--- config.mk ---
export PLATFORM = ihp-sg13g2
export DESIGN_NAME = ram_stream_writer
export DESIGN_NICKNAME = d
export VERILOG_FILES = /design/src/rtl/ram_stream_writer.sv
export SDC_FILE = /design/constraint.sdc
export NUM_CORES = 1
export LEC_CHECK = 0
export BUFFER_PORTS_ARGS = -buffer_cell sg13g2_buf_2
export CORE_MARGIN = 17
export CORE_UTILIZATION = 37
export CTS_CLUSTER_DIAMETER = 150
export CTS_CLUSTER_SIZE = 5
export DETAILED_ROUTE_END_ITERATION = 8
export GPL_TIMING_DRIVEN = 0
export REMOVE_ABC_BUFFERS = 1
export SYNTH_ARGS = -nofsm -noshare
export SYNTH_HDL_FRONTEND = slang
export SYNTH_SLANG_ARGS = --single-unit
--- constraint.sdc ---
create_clock -name clk -period 1.4 [get_ports clk]
set_clock_uncertainty 0.15 [all_clocks]
set_input_delay 0.28 -clock clk [delete_from_list [all_inputs] [get_ports clk]]
set_output_delay 0.28 -clock clk [all_outputs]
set_load 0.02 [all_outputs]
--- src/rtl/ram_stream_writer.sv ---
// Valid/ready stream to block-RAM write controller: one word per cycle, sticky frame interrupt and overflow.
// Optional ping-pong banking is enabled with `define RAM_WRITE_CTRL_PINGPONG_EN (adds the intr_bank port).
module ram_stream_writer #(
  parameter int unsigned       DATA_W    = 32,
  parameter int unsigned       ADDR_W    = 32,
  parameter int unsigned       DEPTH     = 9,
  parameter logic [ADDR_W-1:0] BASE_ADDR = '0,
  parameter int unsigned       ADDR_STEP = 4
) (
  input  logic                  clk,
  input  logic                  rst_p,
  input  logic                  en,
  input  logic [DATA_W-1:0]     s_data,
  input  logic                  s_valid,
  output logic                  s_ready,
  input  logic                  intr_clr,
  output logic                  intr,
  output logic                  ovf,
`ifdef RAM_WRITE_CTRL_PINGPONG_EN
  output logic                  intr_bank,
`endif
  output logic                  busy,
  output logic                  ram_clk,
  output logic                  ram_rst_p,
  output logic                  ram_en,
  output logic [DATA_W/8-1:0]   ram_we,
  output logic [ADDR_W-1:0]     ram_addr,
  output logic [DATA_W-1:0]     ram_wr
);

  localparam int unsigned       CNT_W    = $clog2(DEPTH + 1);
  localparam int unsigned       WE_W     = DATA_W / 8;
  localparam logic [CNT_W-1:0]  LAST_CNT = CNT_W'(DEPTH - 1);
  localparam logic [ADDR_W-1:0] STEP_A   = ADDR_W'(ADDR_STEP);
`ifdef RAM_WRITE_CTRL_PINGPONG_EN
  localparam logic [ADDR_W-1:0] BANK1_BASE = BASE_ADDR + ADDR_W'(DEPTH * ADDR_STEP);
`endif

  typedef enum logic [1:0] {
    IDLE = 2'd0,
    RUN  = 2'd1,
    DONE = 2'd2
  } state_t;

  state_t              state_q, state_d;
  logic [CNT_W-1:0]    cnt_q, cnt_d;
  logic [ADDR_W-1:0]   ptr_q, ptr_d;
  logic                ram_en_q, ram_en_d;
  logic [WE_W-1:0]     ram_we_q, ram_we_d;
  logic [ADDR_W-1:0]   ram_addr_q, ram_addr_d;
  logic [DATA_W-1:0]   ram_wr_q, ram_wr_d;
  logic                intr_q, intr_d;
  logic                ovf_q, ovf_d;
  logic                busy_q, busy_d;
  logic                beat;
  logic                last;
`ifdef RAM_WRITE_CTRL_PINGPONG_EN
  logic                bank_q, bank_d;
  logic                intr_bank_q, intr_bank_d;
`endif

  assign s_ready   = (state_q == RUN);
  assign beat      = s_valid && s_ready;
  assign last      = beat && (cnt_q == LAST_CNT);

  always_comb begin
    state_d    = state_q;
    cnt_d      = cnt_q;
    ptr_d      = ptr_q;
    ram_en_d   = 1'b0;
    ram_we_d   = '0;
    ram_addr_d = ram_addr_q;
    ram_wr_d   = ram_wr_q;
    intr_d     = intr_q;
    ovf_d      = ovf_q;
`ifdef RAM_WRITE_CTRL_PINGPONG_EN
    bank_d      = bank_q;
    intr_bank_d = intr_bank_q;
`endif

    case (state_q)
      IDLE:    if (en) state_d = RUN;
      RUN:     if (last) state_d = DONE;
      DONE:    state_d = en ? RUN : IDLE;
      default: state_d = IDLE;
    endcase

    // ptr_q always holds the byte address the next accepted beat will be written to.
    if (beat) begin
      ram_en_d   = 1'b1;
      ram_we_d   = '1;
      ram_addr_d = ptr_q;
      ram_wr_d   = s_data;
      cnt_d      = cnt_q + CNT_W'(1);
      ptr_d      = ptr_q + STEP_A;
    end

    if (last) begin
      cnt_d = '0;
`ifdef RAM_WRITE_CTRL_PINGPONG_EN
      bank_d      = ~bank_q;
      intr_bank_d = bank_q;
      ptr_d       = bank_q ? BASE_ADDR : BANK1_BASE;
`else
      ptr_d = BASE_ADDR;
`endif
    end

    // A completion in the same cycle as intr_clr wins: intr stays set, ovf is left alone.
    if (last) begin
      intr_d = 1'b1;
      if (intr_q && !intr_clr) ovf_d = 1'b1;
    end else if (intr_clr) begin
      intr_d = 1'b0;
      ovf_d  = 1'b0;
    end

    busy_d = (state_d != IDLE);
  end

  always_ff @(posedge clk) begin
    if (rst_p) begin
      state_q    <= IDLE;
      cnt_q      <= '0;
      ptr_q      <= BASE_ADDR;
      ram_en_q   <= 1'b0;
      ram_we_q   <= '0;
      ram_addr_q <= BASE_ADDR;
      ram_wr_q   <= '0;
      intr_q     <= 1'b0;
      ovf_q      <= 1'b0;
      busy_q     <= 1'b0;
`ifdef RAM_WRITE_CTRL_PINGPONG_EN
      bank_q      <= 1'b0;
      intr_bank_q <= 1'b0;
`endif
    end else begin
      state_q    <= state_d;
      cnt_q      <= cnt_d;
      ptr_q      <= ptr_d;
      ram_en_q   <= ram_en_d;
      ram_we_q   <= ram_we_d;
      ram_addr_q <= ram_addr_d;
      ram_wr_q   <= ram_wr_d;
      intr_q     <= intr_d;
      ovf_q      <= ovf_d;
      busy_q     <= busy_d;
`ifdef RAM_WRITE_CTRL_PINGPONG_EN
      bank_q      <= bank_d;
      intr_bank_q <= intr_bank_d;
`endif
    end
  end

  assign ram_clk   = clk;
  assign ram_rst_p = rst_p;
  assign ram_en    = ram_en_q;
  assign ram_we    = ram_we_q;
  assign ram_addr  = ram_addr_q;
  assign ram_wr    = ram_wr_q;
  assign intr      = intr_q;
  assign ovf       = ovf_q;
  assign busy      = busy_q;
`ifdef RAM_WRITE_CTRL_PINGPONG_EN
  assign intr_bank = intr_bank_q;
`endif

endmodule

# Word level (Yosys, flattened, before mapping)
# Cells that the tools add are included.
# W data, S select, Z words.
# op_classes
add_sub_neg,2
eq_ne,4
mux,10
n_reduce_logical,9
# op_table
operator,n
$add A32 B3 Y32 const B,1
$mux W1,6
$pmux W2 S3,1
$add A4 B1 Y4 const B,1
$eq A4 B4 Y1 const B,1
$mux W2,2
$mux W4,1
$reduce_bool A2 Y1,2
$logic_and A1 B1 Y1,3
$eq A2 B1 Y1 const B,1
$eq A2 B2 Y1 const B,1
$logic_not A2 Y1,1
$ne A2 B1 Y1 const B,1
$reduce_and A2 Y1,1
$reduce_or A2 Y1,1
$logic_not A1 Y1,1
# totals
reg_bits,110
input_bits,37
wordCells,35

# Logic depth before layout (Yosys ltp)
# logic_depth
depth_word,6
ltp_mapped,7
depth_no_buf,4

==> results.md <==
- At the pin with the least slew margin, the transition time is 0.219 ns.
- The number of buffers and inverters on the critical path is 4.
- Setup repair after global routing could not meet its margin everywhere.
- Before antenna repair, the detailed router went through 4 iterations.
- The initial antenna violation count is 0.
- The synthesized design devotes to its leading area cell type 56.8% of total area.
- nand2_1 is the most common cell in the netlist.
- Measured on the finished design, the core utilization comes to 55.4%.
- The launching element type of the critical path is a clock port.
- The number of register bits inferred by synthesis is 102.
- The cell family contributing the most delay on the critical path is buffers and inverters.
- For this run, the leading register cell type out of synthesis is dfrbpq_1.
- The number of maximum-capacitance constraint violations is 0.
- The leakage power is 0.744 uW.
- In this run, CTS created clock tree buffers numbering 17.
- The most area-hungry cell type in the Yosys netlist is dfrbpq_1.
- The min-delay analysis places its worst path in the category input port to register.
- After clock tree synthesis, the clock-pin slew on the worst setup and hold paths is 0.03 ns.
- The floorplan has 40 rows.
- The first-pass GRT wire length is 31.2 mm.
- For the worst setup path, the data required time is 0.97 ns.
- Once detail routing completed, the nets flagged for antenna violations numbered 0.
- The iteration-0 DRC count of the detailed router is 220.
- The total count of hold-check failures in the final report was 0.
- The repair_antennas step left the layout with diodes totalling 0.
- The final non-filler cell total is 833.
- The count of different cell masters after synthesis is 32.
- The logic depth of the worst path, buffers included is 4.
- The filler cells instantiated in the layout total 1234.
- The sequential standard cell area is 5010 um2.
- The clock tree from TritonCTS is built.
- Summing all multi-input logic gate instances after layout gives 3330 um2.
- The net count of the finished layout is 863.
- The half-perimeter wire length after placement is 14.3 mm.
- The critical setup path kind is clock port to primary output.
- At the end of routability-driven placement, the weighted congestion stood at 0.561.
- Traced cell by cell, the critical path runs through buf_16 -> buf_16 -> buf_16 -> buf_16.
- The die is 188 um wide.
- The area overhead of the layout relative to synthesis is 46.2%.
- The number of warnings reported in the yosys synthesis log is 1.
- The number of max-fanout violations in the final report is 0.
- Setup violations remaining at the end of the flow were counted as 1.
- The final worst slack is -0.0165 ns.
- The worst hold path passes through 3 cells.
- The category of the worst setup path capture point is a primary output.
- For this floorplan the total number of well-tap instances is 0.
- On the worst path, the slowest cell contributes a delay of 0.08 ns.
- The via count is 4499.
- The I/O pin total is 112.
- Synthesis produced 525 cells.
- The proportion of layout cells with a drive suffix above 1 is 23.9%.
- The checks that failed: negative setup slack.
- The clock passes through at most 2 buffers.
- The core region is 23200 um2.
- In this run the worst path has a maximum fanout of 5.
- The number of placed instances with taps included is 734.
- The power per unit of standard cell area is 587 nW/um2.
- Data on the critical path arrives at its endpoint at 0.99 ns.
- The cell repeated most along the worst path is buf_16.
- After synthesis, the mean cell area works out to 16.8 um2.
- The number of I/O port buffers is 109.
- The depth of the worst register-to-register path is 8.
- The maximum resistive drop on vdd is 6.43 mV.
- In the routed design, unresolved DRC markers number 0.
- The total routing resource utilization after global routing is 7.76%.
- In this run the vertical extent of the chip is 188 um.
- Headroom to the max-slew limit came out at 91.3%.
- The slowest stage of the critical path is the buf_16 cell.
- The synthesized cell area is 8790 um2.
- Entering global routing, the biggest net connects 9 pins.
- Sorting the synthesized cells by how often they occur yields nand2_1, dfrbpq_1, a21oi_1.
- The total routed wirelength is 20.4 mm.
- The H-tree generated during clock tree synthesis spans 4 levels.
- The average wire length per cell after detail routing is 24.5 um.
- The post-detailed-route via-to-cell ratio is 5.40.
- The power consumption is 7540 uW.
- The run finished, with violations left.
- The share of the Yosys chip area taken by registers is 56.8%.
- The later pin in the worst-skew pair is clocked with a latency of 0.55 ns.
- The die covers 35400 um2.
- The final max-slew violation count is 0.
- Once the floorplan was initialized, standard cells occupied 37.9% of the core.
- The number of global-route vias before repair is 4453.
- For this run the aggregate overflow at the end of global routing stands at 0.
- The master cell of the clock root buffer is buf_8.
- After synthesis, the cell types taking the most area are dfrbpq_1, nand2_1, a21oi_1, nor3_1, mux2_1.
## worst paths after layout
kind | startpoint | endpoint | slack (ns)
max | clk | ram_clk | -0.02
min reg2reg | ptr_q[28] | ptr_q[31] | 0.06
min | s_data[24] | ram_wr[24] | 0.01
max reg2reg | state_q[0] | ptr_q[17] | 0.01
## cell type report
type | instances | share of cell area [%]
Clock buffer | 26 | 7.39
Clock inverter | 9 | 0.381
Inverter | 26 | 1.10
Multi-Input combinational cell | 344 | 25.9
Sequential cell | 102 | 38.9
Tie cell | 104 | 5.87
Timing Repair Buffer | 222 | 20.4
## through the flow
stage / TNS (ns) / hold WS (ns) / cell area, um2 / setup slack (ns)
2_1_floorplan: -114.75 / 0.127 / 9100 / -1.84
3_3_place_gp: -244.98 / 0.136 / 10100 / -3.54
3_5_place_dp: -45.54 / 0.141 / 10400 / -1.06
4_1_cts: -0.369 / 0.0531 / 12700 / -0.0624
5_1_grt: -0.136 / 0.0161 / 12900 / -0.0424
6_report: -0.0165 / 0.0112 / 12900 / -0.0165
## power breakdown
group | switching (uW) | internal [uW]
sequential | 15.8 | 4000
clock | 987 | 2150
combinational | 213 | 170
## routing by layer
metal	wire, um	track usage (%)	vias to the layer above
Metal5	0	0	-
Metal4	877	0.315	0
Metal3	8850	11.9	110
Metal2	10700	19.8	2060
Metal1	-	-	2329
## timing repair
item / CTS / global route
hold buffers: 28 / 6
cloned: 0 / 0
setup buffers: 37 / 11
setup endpoints to repair: 92 / 36
endpoints found under the hold margin: 26 / 6
pin swaps: 15 / 10
gates resized for setup: 88 / 15
## kinds of logic after synthesis
| family | after synthesis | synth area share (%) |
|---|---|---|
| flip-flops | 102 | 56.8 |
| other | 2 | 0.165 |
| XOR/XNOR | 9 | 1.49 |
| multiplexers | 14 | 2.89 |
| AND/OR/NAND/NOR | 234 | 23.1 |
| buffers and inverters | 77 | 6.58 |
| AO/OA/AOI/OAI | 87 | 8.97 |
## state kept, by name, summed over array words and instances, names as in the netlist
name,flops
intr,1
ptr_q,30
ram_wr,32
ovf,1
cnt_q,4
state_q,2
busy,1
ram_addr,30
ram_we,1
## worst register-to-register path, stage delays in order, from the launching register on
cell and delay (ns):
dfrbpq_2 0.19, nand3b_1 0.15, buf_8 0.13, buf_16 0.07, or4_1 0.22, buf_8 0.12, buf_8 0.07, nor3_2 0.10
mux2_1 0.18
## cells in the final DEF (no fill, tap or decap), types with 9 or more instances in the layout
cell type / synthesis / routed
nand3_1: 9 / 9
mux2_1: 14 / 14
nand2_1: 128 / 127
dlygate4sd3_1: 0 / 34
a21oi_1: 75 / 74
dfrbpq_1: 102 / 96
buf_2: 20 / 125
o21ai_1: 12 / 12
nor2_1: 13 / 12
nor4_2: 3 / 9
buf_16: 0 / 26
nor3_1: 35 / 30
buf_1: 28 / 46
buf_8: 1 / 14
tiehi: 1 / 102
inv_1: 26 / 35
Note: power is estimated with default switching activity, not from simulation.
